### config.mk
export PLATFORM = asap7
export DESIGN_NAME = video_timing_gen_flat
export DESIGN_NICKNAME = d
export VERILOG_FILES = /design/src/rtl/video_timing_gen_if.sv /design/src/rtl/video_timing_gen.sv /design/src/flat_wrapper.sv
export SDC_FILE = /design/constraint.sdc
export NUM_CORES = 1
export LEC_CHECK = 0
export BUFFER_PORTS_ARGS = -buffer_cell BUFx2_ASAP7_75t_R
export CAP_MARGIN = 10
export CORE_MARGIN = 1
export CORE_UTILIZATION = 54
export CORNER = WC
export DETAILED_ROUTE_END_ITERATION = 10
export GPL_TIMING_DRIVEN = 0
export PLACE_DENSITY = 0.83
export RECOVER_POWER = 25
export SLEW_MARGIN = 40
export SYNTH_ARGS = -nofsm -noshare
export SYNTH_HDL_FRONTEND = slang
export SYNTH_SLANG_ARGS = --single-unit
### constraint.sdc
# times in ps, capacitances in fF
create_clock -name clk -period 475 [get_ports clk]
set_input_delay 95 -clock clk [delete_from_list [all_inputs] [get_ports clk]]
set_output_delay 95 -clock clk [all_outputs]
set_load 10 [all_outputs]
### src/rtl/video_timing_gen_if.sv
`default_nettype none
// ============================================================================
// Module      : video_timing_gen_if
// Description : Pixel-fetch and VGA pin bundle for the raster timing generator.
//               master = timing generator, slave = pixel source / DAC side.
// Revision    : 1.0 - initial release
// ============================================================================
interface video_timing_gen_if #(
    parameter int CNT_W      = 10,
    parameter int COLOR_BITS = 4
);
    logic [CNT_W-1:0]        fetch_x;
    logic [CNT_W-1:0]        fetch_y;
    logic                    fetch_valid;
    logic [3*COLOR_BITS-1:0] pix_rgb;
    logic [COLOR_BITS-1:0]   vga_r;
    logic [COLOR_BITS-1:0]   vga_g;
    logic [COLOR_BITS-1:0]   vga_b;
    logic                    vga_hsync;
    logic                    vga_vsync;

    modport master (
        output fetch_x, fetch_y, fetch_valid,
        output vga_r, vga_g, vga_b, vga_hsync, vga_vsync,
        input  pix_rgb
    );

    modport slave (
        input  fetch_x, fetch_y, fetch_valid,
        input  vga_r, vga_g, vga_b, vga_hsync, vga_vsync,
        output pix_rgb
    );
endinterface
`default_nettype wire

### src/rtl/video_timing_gen.sv
`default_nettype none
// ============================================================================
// Module      : video_timing_gen
// Description : Parametrised VGA raster timing generator with pixel-fetch
//               interface, latency-matched sync/colour pipeline, line
//               interrupt, vblank/frame pulses and a frame counter.
// Revision    : 1.0 - initial release
// ============================================================================
module video_timing_gen #(
    parameter int H_ACTIVE      = 640,
    parameter int H_FRONT_PORCH = 16,
    parameter int H_SYNC        = 96,
    parameter int H_BACK_PORCH  = 48,
    parameter int V_ACTIVE      = 480,
    parameter int V_FRONT_PORCH = 10,
    parameter int V_SYNC        = 2,
    parameter int V_BACK_PORCH  = 33,
    parameter bit HSYNC_POL     = 1'b0,
    parameter bit VSYNC_POL     = 1'b0,
    parameter int CNT_W         = 10,
    parameter int COLOR_BITS    = 4,
    parameter int PIX_LATENCY   = 2
) (
    input  wire logic                    clk,
    input  wire logic                    rst_n,
    input  wire logic                    en_i,
    input  wire logic [3*COLOR_BITS-1:0] border_rgb_i,
    input  wire logic [CNT_W-1:0]        irq_line_i,
    video_timing_gen_if.master           vga_if,
    output logic                         line_irq_o,
    output logic                         vblank_start_o,
    output logic                         frame_start_o,
    output logic [15:0]                  frame_count_o
);
    localparam int H_TOTAL = H_ACTIVE + H_FRONT_PORCH + H_SYNC + H_BACK_PORCH;
    localparam int V_TOTAL = V_ACTIVE + V_FRONT_PORCH + V_SYNC + V_BACK_PORCH;

    localparam logic [CNT_W-1:0] C_H_LAST = CNT_W'(H_TOTAL - 1);
    localparam logic [CNT_W-1:0] C_V_LAST = CNT_W'(V_TOTAL - 1);
    localparam logic [CNT_W-1:0] C_H_ACT  = CNT_W'(H_ACTIVE);
    localparam logic [CNT_W-1:0] C_V_ACT  = CNT_W'(V_ACTIVE);
    localparam logic [CNT_W-1:0] C_HS_BEG = CNT_W'(H_ACTIVE + H_FRONT_PORCH);
    localparam logic [CNT_W-1:0] C_HS_END = CNT_W'(H_ACTIVE + H_FRONT_PORCH + H_SYNC);
    localparam logic [CNT_W-1:0] C_VS_BEG = CNT_W'(V_ACTIVE + V_FRONT_PORCH);
    localparam logic [CNT_W-1:0] C_VS_END = CNT_W'(V_ACTIVE + V_FRONT_PORCH + V_SYNC);

    logic [CNT_W-1:0]        x_q, x_d;
    logic [CNT_W-1:0]        y_q, y_d;
    logic                    line_irq_q, line_irq_d;
    logic                    vblank_q, vblank_d;
    logic                    frame_q, frame_d;
    logic [15:0]             fcnt_q, fcnt_d;
    logic [3*COLOR_BITS-1:0] rgb_q, rgb_d;
    logic                    hs_q, hs_d;
    logic                    vs_q, vs_d;

    logic                    w_active;
    logic                    w_hs;
    logic                    w_vs;
    logic                    w_at_x0;
    logic                    w_h_last;
    logic                    w_v_last;
    logic [2:0]              w_stage_in;   // {active, hsync, vsync}
    logic [2:0]              w_dly_out;

    // Raster decode; everything is gated by en so a held raster looks blank
    always_comb begin
        w_h_last   = (x_q == C_H_LAST);
        w_v_last   = (y_q == C_V_LAST);
        w_active   = en_i && (x_q < C_H_ACT) && (y_q < C_V_ACT);
        w_hs       = en_i && (x_q >= C_HS_BEG) && (x_q < C_HS_END);
        w_vs       = en_i && (y_q >= C_VS_BEG) && (y_q < C_VS_END);
        w_at_x0    = en_i && (x_q == '0);
        w_stage_in = {w_active, w_hs, w_vs};
    end

    // Next-state for counters, pulses and the frame counter
    always_comb begin
        x_d        = x_q;
        y_d        = y_q;
        fcnt_d     = fcnt_q;
        line_irq_d = w_at_x0 && (y_q == irq_line_i);
        vblank_d   = w_at_x0 && (y_q == C_V_ACT);
        frame_d    = w_at_x0 && (y_q == '0);
        if (!en_i) begin
            x_d = '0;
            y_d = '0;
        end else if (w_h_last) begin
            x_d = '0;
            if (w_v_last) begin
                y_d    = '0;
                fcnt_d = fcnt_q + 16'd1;
            end else begin
                y_d = y_q + 1'b1;
            end
        end else begin
            x_d = x_q + 1'b1;
        end
    end

    // Delay line matching active/sync to the pixel-fetch return latency
    generate
        if (PIX_LATENCY == 0) begin : g_no_dly
            assign w_dly_out = w_stage_in;
        end else begin : g_dly
            logic [2:0] dly_q [PIX_LATENCY];

            // Shift register; en low naturally shifts in inactive entries
            always_ff @(posedge clk or negedge rst_n) begin
                if (!rst_n) begin
                    for (int i = 0; i < PIX_LATENCY; i++) begin
                        dly_q[i] <= 3'b000;
                    end
                end else begin
                    dly_q[0] <= w_stage_in;
                    for (int i = 1; i < PIX_LATENCY; i++) begin
                        dly_q[i] <= dly_q[i-1];
                    end
                end
            end

            assign w_dly_out = dly_q[PIX_LATENCY-1];
        end
    endgenerate

    // Pin-side colour and sync selection ahead of the output register
    always_comb begin
        rgb_d = w_dly_out[2] ? vga_if.pix_rgb : border_rgb_i;
        hs_d  = w_dly_out[1] ? HSYNC_POL : ~HSYNC_POL;
        vs_d  = w_dly_out[0] ? VSYNC_POL : ~VSYNC_POL;
    end

    // State and output registers
    always_ff @(posedge clk or negedge rst_n) begin
        if (!rst_n) begin
            x_q        <= '0;
            y_q        <= '0;
            line_irq_q <= 1'b0;
            vblank_q   <= 1'b0;
            frame_q    <= 1'b0;
            fcnt_q     <= 16'd0;
            rgb_q      <= '0;
            hs_q       <= ~HSYNC_POL;
            vs_q       <= ~VSYNC_POL;
        end else begin
            x_q        <= x_d;
            y_q        <= y_d;
            line_irq_q <= line_irq_d;
            vblank_q   <= vblank_d;
            frame_q    <= frame_d;
            fcnt_q     <= fcnt_d;
            rgb_q      <= rgb_d;
            hs_q       <= hs_d;
            vs_q       <= vs_d;
        end
    end

    assign vga_if.fetch_x     = x_q;
    assign vga_if.fetch_y     = y_q;
    assign vga_if.fetch_valid = w_active;
    assign vga_if.vga_r       = rgb_q[3*COLOR_BITS-1:2*COLOR_BITS];
    assign vga_if.vga_g       = rgb_q[2*COLOR_BITS-1:COLOR_BITS];
    assign vga_if.vga_b       = rgb_q[COLOR_BITS-1:0];
    assign vga_if.vga_hsync   = hs_q;
    assign vga_if.vga_vsync   = vs_q;
    assign line_irq_o         = line_irq_q;
    assign vblank_start_o     = vblank_q;
    assign frame_start_o      = frame_q;
    assign frame_count_o      = fcnt_q;
endmodule
`default_nettype wire

### src/flat_wrapper.sv
// flat-port wrapper written by rule: the top's interface ports become plain ports
module video_timing_gen_flat 
#(
    parameter int H_ACTIVE      = 640,
    parameter int H_FRONT_PORCH = 16,
    parameter int H_SYNC        = 96,
    parameter int H_BACK_PORCH  = 48,
    parameter int V_ACTIVE      = 480,
    parameter int V_FRONT_PORCH = 10,
    parameter int V_SYNC        = 2,
    parameter int V_BACK_PORCH  = 33,
    parameter bit HSYNC_POL     = 1'b0,
    parameter bit VSYNC_POL     = 1'b0,
    parameter int CNT_W         = 10,
    parameter int COLOR_BITS    = 4,
    parameter int PIX_LATENCY   = 2
)
  (clk, rst_n, en_i, border_rgb_i, irq_line_i, line_irq_o, vblank_start_o, frame_start_o, frame_count_o, vga_if_fetch_x, vga_if_fetch_y, vga_if_fetch_valid, vga_if_vga_r, vga_if_vga_g, vga_if_vga_b, vga_if_vga_hsync, vga_if_vga_vsync, vga_if_pix_rgb);
  video_timing_gen_if #(.CNT_W(CNT_W), .COLOR_BITS(COLOR_BITS)) vga_if_i ();
  input  wire logic clk;
  input  wire logic rst_n;
  input  wire logic en_i;
  input  wire logic [3*COLOR_BITS-1:0] border_rgb_i;
  input  wire logic [CNT_W-1:0] irq_line_i;
  output logic line_irq_o;
  output logic vblank_start_o;
  output logic frame_start_o;
  output logic [15:0] frame_count_o;
  output wire logic [$bits(vga_if_i.fetch_x)-1:0] vga_if_fetch_x;
  output wire logic [$bits(vga_if_i.fetch_y)-1:0] vga_if_fetch_y;
  output wire logic [$bits(vga_if_i.fetch_valid)-1:0] vga_if_fetch_valid;
  output wire logic [$bits(vga_if_i.vga_r)-1:0] vga_if_vga_r;
  output wire logic [$bits(vga_if_i.vga_g)-1:0] vga_if_vga_g;
  output wire logic [$bits(vga_if_i.vga_b)-1:0] vga_if_vga_b;
  output wire logic [$bits(vga_if_i.vga_hsync)-1:0] vga_if_vga_hsync;
  output wire logic [$bits(vga_if_i.vga_vsync)-1:0] vga_if_vga_vsync;
  input wire logic [$bits(vga_if_i.pix_rgb)-1:0] vga_if_pix_rgb;
  assign vga_if_fetch_x = vga_if_i.fetch_x;
  assign vga_if_fetch_y = vga_if_i.fetch_y;
  assign vga_if_fetch_valid = vga_if_i.fetch_valid;
  assign vga_if_vga_r = vga_if_i.vga_r;
  assign vga_if_vga_g = vga_if_i.vga_g;
  assign vga_if_vga_b = vga_if_i.vga_b;
  assign vga_if_vga_hsync = vga_if_i.vga_hsync;
  assign vga_if_vga_vsync = vga_if_i.vga_vsync;
  assign vga_if_i.pix_rgb = vga_if_pix_rgb;
  video_timing_gen #(.H_ACTIVE(H_ACTIVE), .H_FRONT_PORCH(H_FRONT_PORCH), .H_SYNC(H_SYNC), .H_BACK_PORCH(H_BACK_PORCH), .V_ACTIVE(V_ACTIVE), .V_FRONT_PORCH(V_FRONT_PORCH), .V_SYNC(V_SYNC), .V_BACK_PORCH(V_BACK_PORCH), .HSYNC_POL(HSYNC_POL), .VSYNC_POL(VSYNC_POL), .CNT_W(CNT_W), .COLOR_BITS(COLOR_BITS), .PIX_LATENCY(PIX_LATENCY)) u_core (.clk(clk), .rst_n(rst_n), .en_i(en_i), .border_rgb_i(border_rgb_i), .irq_line_i(irq_line_i), .vga_if(vga_if_i), .line_irq_o(line_irq_o), .vblank_start_o(vblank_start_o), .frame_start_o(frame_start_o), .frame_count_o(frame_count_o));
endmodule
Yosys cells after proc, flatten, opt, wreduce, memory -nomap -nowiden
Cells that the tools add are included.
{"block": "word_totals", "register_bits": 59, "inputBits": 37, "wordCells": 46, "output_inout_bits": 54}
{"block": "classes", "reduce_logical": 13, "muxes": 8, "eq_ne": 5, "n_addsub": 3, "n_lt_le_gt_ge": 6}
{"cell": "$mux W10", "count": 5}
{"cell": "$add A10 B1 Y10 const B", "count": 2}
{"cell": "$eq A10 B10 Y1 const B", "count": 2}
{"cell": "$logic_not A10 Y1", "count": 2}
{"cell": "$lt A10 B10 Y1 const B", "count": 2}
{"cell": "$lt A10 B9 Y1 const B", "count": 2}
{"cell": "$add A16 B1 Y16 const B", "count": 1}
{"cell": "$mux W12", "count": 1}
{"cell": "$eq A10 B10 Y1", "count": 1}
{"cell": "$eq A10 B9 Y1 const B", "count": 1}
{"cell": "$ge A10 B10 Y1 const B", "count": 1}
{"cell": "$ge A10 B9 Y1 const B", "count": 1}
{"cell": "$logic_and A1 B1 Y1", "count": 10}
{"cell": "$reduce_and A3 Y1", "count": 1}
{"cell": "$mux W1", "count": 2}
{"cell": "$ne A2 B1 Y1 const B", "count": 1}

Logic depth before layout (Yosys ltp)
Gate-level depths: netlist of the first run.
{"block": "depth", "ltp_word": 4, "mapped_depth": 7, "depth_no_buf": 4}

Least setup slack after synthesis of the first run
No wires, ideal clock.
{"block": "synth_path", "path_kind": "register to register", "from": "register u_core.x_q[3] (netlist: u_core.vga_if.fetch_x[3])", "to": "register u_core.fcnt_q[11] (netlist: u_core.frame_count_o[11])", "setup_time_ps": 34.3, "slack_ps": 3.3, "path_stages_with_launch": 6, "t_arrival_ps": 437.4, "path_buffers": 1, "period_less_slack_ps": 471.7, "required_ps": 440.7, "cell_sequence": "DFFASRHQNx1 -> INVx1 -> AND5x1 -> BUFx2 -> AND5x1 -> XNOR2x2"}
{"block": "synth_between", "elab_chain_cells": 2}
{"element": "from (decl)", "line_no": "video_timing_gen.sv:47", "rtl": "logic [CNT_W-1:0] x_q, x_d;"}
{"element": "from (signal assigned)", "line_no": "video_timing_gen.sv:136", "rtl": "x_q <= '0;"}
{"element": "from (signal assigned)", "line_no": "video_timing_gen.sv:146", "rtl": "x_q <= x_d;"}
{"element": "$eq A10 B10 Y1", "line_no": "video_timing_gen.sv:68", "rtl": "w_h_last = (x_q == C_H_LAST);"}
{"element": "$reduce_and A3 Y1 (no line)"}
{"element": "to (signal assigned)", "line_no": "video_timing_gen.sv:151", "rtl": "fcnt_q <= fcnt_d;"}
{"element": "to (decl)", "line_no": "video_timing_gen.sv:52", "rtl": "logic [15:0] fcnt_q, fcnt_d;"}
Every way passes these cells.
A chain may end at the register's enable or synchronous reset.

Worst setup path in the final report of the first run
{"block": "layout_path", "from": "register u_core.x_q[0] (netlist: u_core.vga_if.fetch_x[0])", "to": "register u_core.fcnt_q[3] (netlist: u_core.frame_count_o[3])"}
The elaborated chain is that of the path after synthesis.

==> results of run 1 <==
-- worst reg2reg max path, stage by stage (launching register included) --
cell,delay (ps)
DFFASRHQNx1,100
BUFx6f,39
OR4x1,64
BUFx6f,35
OR5x1,83
OR4x2,74
XNOR2x2,46
-- cell usage in the layout, fill, tap and decap left out, types with 3 or more instances in the layout --
cell | synthesis | final
AND2x2 | 18 | 18
AND3x1 | 18 | 18
AND4x1 | 15 | 14
AND5x1 | 11 | 10
AO21x1 | 16 | 16
BUFx2 | 16 | 129
BUFx6f | 2 | 3
DFFASRHQNx1 | 59 | 59
INVx1 | 60 | 60
NAND2x1 | 5 | 5
NOR2x1 | 11 | 11
NOR3x1 | 3 | 3
OAI21x1 | 6 | 6
OR2x2 | 4 | 4
OR3x1 | 12 | 12
OR4x1 | 4 | 4
OR4x2 | 3 | 3
OR5x1 | 3 | 3
OR5x2 | 3 | 3
TIEHIx1 | 1 | 59
XNOR2x2 | 18 | 18
XOR2x2 | 11 | 11
-- worst paths after layout --
check	slack (ps)	cells after the start	to
max in group asynchronous	249	3	u_core.vga_if.vga_hsync
worst max register to register	7	6	u_core.frame_count_o[3]
worst min register to register	58	1	u_core.w_dly_out[1]
worst min-delay path	23	2	u_core.rgb_q[7]
min in group asynchronous	32	2	u_core.line_irq_o
worst max-delay path	7	6	u_core.frame_count_o[3]
-- final cells by class --
cell class | count | area share, %
clock buffers | 13 | 2.16
repair buffers | 106 | 13.2
well taps | 66 | 3.24
plain buffers | 18 | 2.48
flip-flops and latches | 59 | 37.7
multi-input cells | 171 | 32.1
clock inverters | 3 | 0.393
inverters | 60 | 4.42
tie cells | 59 | 4.35
-- state kept, by name (all words and copies together), names as in the netlist, 3 cells and up --
signal                 count
u_core.frame_count_o      16
u_core.w_dly_out           3
u_core.g_dly.dly_q         3
u_core.vga_if.fetch_x     10
u_core.rgb_q              12
u_core.vga_if.fetch_y     10
-- Yosys cell counts --
library cell	number	area [sq um]
NOR3x1	3	0.481
OA21x2	1	0.102
NOR2x1	11	0.962
OR2x2	4	0.350
AO21x1	16	1.40
INVx1	60	2.62
AND5x1	11	1.28
AO221x1	1	0.146
OR5x1	3	0.350
OR5x2	3	0.394
AND3x1	18	1.57
TIEHIx1	1	0.0437
XOR2x2	11	1.76
AND4x2	1	0.117
NAND2x1	5	0.437
BUFx2	16	1.17
OR4x1	4	0.408
NAND3x1	2	0.321
OR3x1	12	1.05
DFFASRHQNx1	59	22.4
XNOR2x2	18	2.89
AND4x1	15	1.53
OAI21x1	6	0.700
XNOR2x1	1	0.175
OR4x2	3	0.350
AND2x2	18	1.57
AOI21x1	2	0.233
BUFx6f	2	0.292
OA211x2	1	0.117
OR2x4	1	0.117
-- power breakdown --
part / internal [mW] / switching, mW / leakage (nW)
Combinational: 0.0130 / 0.0234 / 478
Clock: 0.0366 / 0.0421 / 23.8
Sequential: 0.0824 / 0.00128 / 136
Total: 0.132 / 0.0667 / 638
-- layer usage --
layer | track usage, % | up-vias | routed length [um]
M1 | - | 1302 | -
M2 | 19.3 | 1795 | 293
M3 | 19.2 | 244 | 461
M4 | 3.44 | 51 | 135
M5 | 4.08 | 0 | 40
M6 | 0 | 0 | 0
M7 | 0 | - | 0
-- logic make-up after synthesis --
group,count (synthesis),synth area share [%]
compound gates,27,5.95
other cells,1,0.0965
flops,59,49.4
xor+xnor,30,10.6
buf+inv,78,9.01
simple gates,114,24.9
-- timing repair --
action / CTS / global route
hold buffers: 1 / 0
gates resized for setup: 4 / 2
setup buffers: 7 / 6
pin swaps: 2 / 2
endpoints found under the setup margin: 2 / 4
hold endpoints to repair: 19 / 0
==> summary.txt, run 1 <==
Final layout
  • # fillers: 400
  • Layout net count: between 500 and 600
  • Sequential cell area: ~22 sq um
  • Ant. Diodes: 0
  • Area growth from synthesis to layout: 30.9%
  • Post-route insts no fill: 555
  • Final core utilization: 72.9%
  • Area of the multi-input gates: about 19 sq um
  • Share of cells above drive strength 1: between 40 and 50%
  • Final instance area: roughly 59 sq um

Clock network
  • H-tree levels: 3
  • CTS buffer count: 9
  • Clk root buf: BUFx2
  • CTS tree: built
  • Worst-Skew Late Latency: about 95 ps
  • Sink Count: 59
  • CTS clock-pin slew for the worst setup and hold paths: 48 ps
  • CTS max path bufs: 2

Power and ir drop
  • Leak: 638 nW
  • Tot Pwr: 199 uW
  • Pwr Density: about 3400 nW/um^2
  • VDD IR max: 1.49 mV

Placement
  • Placed Area: 56.9 sq um
  • Gpl congestion: ~0.55
  • Dpl cells: 525
  • Detailed Place HPWL: 718 um
  • IO Port Bufs: 90
  • Dpl ws: ~4.6 ps

Route
  • Initial DRC count: 58
  • DR WL/cell: around 1.7 um
  • DRC Markers: 0
  • Pre-antenna DRT Iters: 3
  • WL final: about 930 um
  • Vias/cell: 6.11
  • DR vias: approximately 3400
  • ANT nets after route: 0

Floorplanning
  • Die Width: about 11 um
  • Core area: approximately 81 sq um
  • Effective utilization at floorplan: 55.7%
  • Die Y-Extent: around 11 um
  • I/O Pins: 91
  • Die Area: 125 sq um
  • Row cnt: 33

Timing
  • Clk_skew: around 8.8 ps
  • RSZ-0062 raised after global routing: true
  • Final Max Tran Viols: 0
  • Period minus WS final: 468 ps
  • Hold Worst Slack: around 23 ps
  • Finish-stage setup viols: 0
  • Worst Max-Slew Pin Slew: 155 ps
  • Final WS setup: 7.31 ps
  • Slew Limit Headroom: around 52%
  • Crit share post-route: a little over nine tenths
  • Setup TNS: 0 ps
  • Final Hold Vio Count: 0
  • Fmax: around 2100 MHz

Global routing
  • Number of global-route vias before repair: approximately 3300
  • Gr ovfl total: 0
  • Largest net degree at the start of global routing: 23
  • First-pass GRT wire length: 1.49 mm
  • GR Util All Layers: 9.39%

Setup path
  • Worst path most repeated cell: BUFx6f
  • Crit path cell chain: BUFx6f -> OR4x1 -> BUFx6f -> OR5x1 -> OR4x2 -> XNOR2x2
  • Top Family by Delay on Critical Path: simple AND/OR/NAND/NOR gates
  • Buf+Inv Stages, Crit Path: 2
  • CP startpoint kind: register
  • Worst Path Max Fanout: 9
  • Slowest stage delay, CP: roughly 100 ps
  • Arrival @ worst endpoint: between 500 and 600 ps
  • Required time of the worst setup path: ~540 ps
  • CP max stage cell: DFFASRHQNx1
  • Reg2Reg Launch Point: u_core.vga_if.fetch_x[0]
  • CP Capture Type: register
  • Launch point of the worst path: u_core.vga_if.fetch_x[0]
  • Crit path kind: reg2reg

Flow run
  • Max Cap Viol: 0

Yosys
  • Yosys reg bits: between 50 and 60
  • Mapped Area: 45.3 sq um
  • Unique masters post-synth: 30
  • Post-Synthesis Cells: 309
  • Synth Area per Inst: roughly 0.15 sq um
  • Number of synthesis warnings: 1
  • Register area share after synthesis: roughly 49%

Min path
  • Min-delay src: vga_if_pix_rgb[7]
  • Hold Path Class: in2reg

Outcome
  • Outcome: complete, no violations
Note: power is estimated with default switching activity, not from simulation.
==> run 2, diff against run 1 <==
Settings changed: CORE_UTILIZATION 54 to 49, CTS_CLUSTER_SIZE set to 28, PLACE_DENSITY 0.83 to 0.79.
Clock period 475 ps to 400 ps, I/O delays scaled along.
==> summary.txt, run 2 (synthesized netlist as in run 1, its figures left out) <==
Route
  • DRC Markers: 0 (unchanged)
  • Initial DRC count: 60 (+3.4%)
  • WL final: 1.15 mm (+24%)
  • ANT nets after route: 0 (unchanged)
  • Vias/cell: 6.14 (+0.51%)
  • DR vias: 3821 (+13%)
  • DR WL/cell: 1.85 um (+11%)
  • Pre-antenna DRT Iters: 3 (unchanged)

Setup path
  • Required time of the worst setup path: 464 ps (-76 ps)
  • Arrival @ worst endpoint: 508 ps (-25 ps)
  • Reg2reg path depth: 5 (-1)
  • Slowest stage delay, CP: 106 ps (+7 ps)
  • CP startpoint kind: register
  • CP max stage cell: DFFASRHQNx1
  • CP Capture Type: register
  • RR Endpoint: u_core.frame_count_o[3]
  • Crit path cell chain: OR4x1 -> BUFx6f -> OR5x1 -> OR4x2 -> XNOR2x2
  • Crit path kind: reg2reg
  • R2R setup slack: -44 ps (-52 ps)
  • Reg2Reg Launch Point: u_core.vga_if.fetch_x[2]
  • Worst Path Max Fanout: 4 (-5)

Floorplanning
  • Die Y-Extent: 11.6 um (+4.1%)
  • Effective utilization at floorplan: 50.2% (-5.6 points)
  • Die Area: 135 sq um (+8.3%)
  • I/O Pins: 91 (unchanged)
  • Core area: 90.3 sq um (+11%)
  • Row cnt: 35 (+6.1%)
  • Die Width: 11.6 um (+4.1%)

Placement
  • Dpl ws: -62.3 ps (-67.0 ps)
  • Gpl congestion: 0.557 (+0.94%)
  • Dpl cells: 529 (+0.76%)
  • IO Port Bufs: 90 (unchanged)
  • Detailed Place HPWL: 738 um (+2.8%)

Final layout
  • # fillers: 405 (+1.3%)
  • Area growth from synthesis to layout: 51.5%
  • Max FFs per register: 16 (unchanged)
  • Ant. Diodes: 0 (unchanged)
  • Area of the multi-input gates: 20.3 sq um (+7.0%)
  • Post-route insts no fill: 622 (+12%)
  • Layout net count: 584 (+12%)
  • Sequential cell area: 22.4 sq um (unchanged)
  • Most common cell after layout, fill and taps aside: BUFx2
  • Most frequent cells in the layout: 133 x BUFx2, 59 x DFFASRHQNx1, 59 x TIEHIx1, 47 x INVx1, 32 x BUFx3
  • Share of cells above drive strength 1: 52.4% (+11 points)

Min path
  • Hold endpoint: u_core.rgb_q[11]
  • Hold Crit Depth: 2 (unchanged)
  • Hold Path Class: in2reg
  • Min-delay src: vga_if_pix_rgb[11]

Timing
  • Final WS setup: -44.3 ps (-51.6 ps)
  • Final Max Tran Viols: 0 (unchanged)
  • Hold Worst Slack: 8.08 ps (-14.7 ps)
  • Fmax: 2250 MHz (+5.3%)
  • RSZ-0062 raised after global routing: true
  • Final Hold Vio Count: 0 (unchanged)
  • Finish-stage setup viols: 32 (+32)
  • Worst Max-Slew Pin Slew: 155 ps (-0.516 ps)
  • Slew Limit Headroom: 51.7% (+0.16 points)
  • Crit share post-route: 111% (+13 points)
  • Period minus WS final: 444 ps (-23.4 ps)
  • Clk_skew: 9.07 ps (+0.242 ps)

Clock network
  • H-tree levels: 3 (unchanged)
  • Sink Count: 59 (unchanged)
  • CTS buffer count: 9 (unchanged)
  • Worst-Skew Late Latency: 94 ps (about the same)
  • CTS clock-pin slew for the worst setup and hold paths: 48 ps (about the same)
  • Clk root buf: BUFx2
  • CTS max path bufs: 2 (unchanged)
  • CTS tree: built

Global routing
  • First-pass GRT wire length: 1.69 mm (+14%)
  • Largest net degree at the start of global routing: 23 (unchanged)
  • GR Util All Layers: 9.82% (+0.43 points)
  • Number of global-route vias before repair: 3478 (+4.7%)
  • Gr ovfl total: 0 (unchanged)

Outcome
  • Failing checks: setup timing
  • Outcome: finished, violations left

Power and ir drop
  • VDD IR max: 1.91 mV (+28%)
  • Pwr Density: 3840 nW/um^2 (+14%)
  • Tot Pwr: 264 uW (+32%)
  • Leak: 917 nW (+44%)

Flow run
  • Max Cap Viol: 0 (unchanged)
[run 2: cell type report]
cell class	count	share of cell area, %
buffer	14	2.29
clock buffer	15	2.70
clock inverter	1	0.106
inverter	60	4.31
multi-input combinational	171	29.6
sequential	59	32.6
tap	70	2.97
tie	59	3.76
timing repair buffer	173	21.7
[run 2: critical path: cells and delay by family (launching register included)]
| family | cells | cell delay, ps |
|---|---|---|
| xor+xnor | 1 | 46 |
| buf+inv | 1 | 32 |
| flops | 1 | 106 |
| simple gates | 3 | 231 |
[run 2: what timing repair did]
action,4_1_cts,5_1_grt
pin swaps,29,22
gates cloned,0,1
hold endpoints to repair,16,10
resized for setup,54,76
hold buffers,1,10
setup buffers,41,33
endpoints found under the setup margin,36,59
[run 2: metal layers]
metal / vias up / global-route usage, % / wire (um) / share of wire [%]
M1: 1428 / - / - / -
M2: 2037 / 21.7 / 386 / 33
M3: 304 / 19.7 / 582 / 50
M4: 52 / 3.64 / 137 / 12
M5: 0 / 3.18 / 46 / 4.0
M6: 0 / 0 / 0 / 0
M7: - / 0 / 0 / 0
[run 2: worst max-delay path by stage]
stage,start,end,slack [ps],cells after the start
2_1_floorplan,u_core.vga_if.fetch_x[1],u_core.frame_count_o[3],-45,5
3_3_place_gp,u_core.vga_if.fetch_x[1],u_core.frame_count_o[3],-63,5
3_5_place_dp,u_core.vga_if.fetch_x[1],u_core.frame_count_o[3],-62,5
4_1_cts,u_core.vga_if.fetch_x[0],u_core.frame_count_o[3],-39,6
5_1_grt,u_core.vga_if.fetch_x[3],u_core.frame_count_o[3],-47,5
6_report,u_core.vga_if.fetch_x[2],u_core.frame_count_o[3],-44,5
[run 2: report_power, final]
part           leakage, nW  internal, mW  switching (mW)  total [mW]
Clock                 34.1        0.0658          0.0506       0.116
Combinational          748        0.0179          0.0292      0.0479
Sequential             136        0.0979         0.00147      0.0995
[run 2: metrics by stage]
stage | util (%) | instance area, sq um | setup TNS (ps)
2_1_floorplan | - | 48.3 | -292
4_1_cts | 71.9 | 65.0 | -339
6_report | 76.0 | 68.7 | -600
3_5_place_dp | 63.6 | 57.5 | -609
3_3_place_gp | 63.0 | 56.9 | -566
5_1_grt | 76.0 | 68.7 | -786
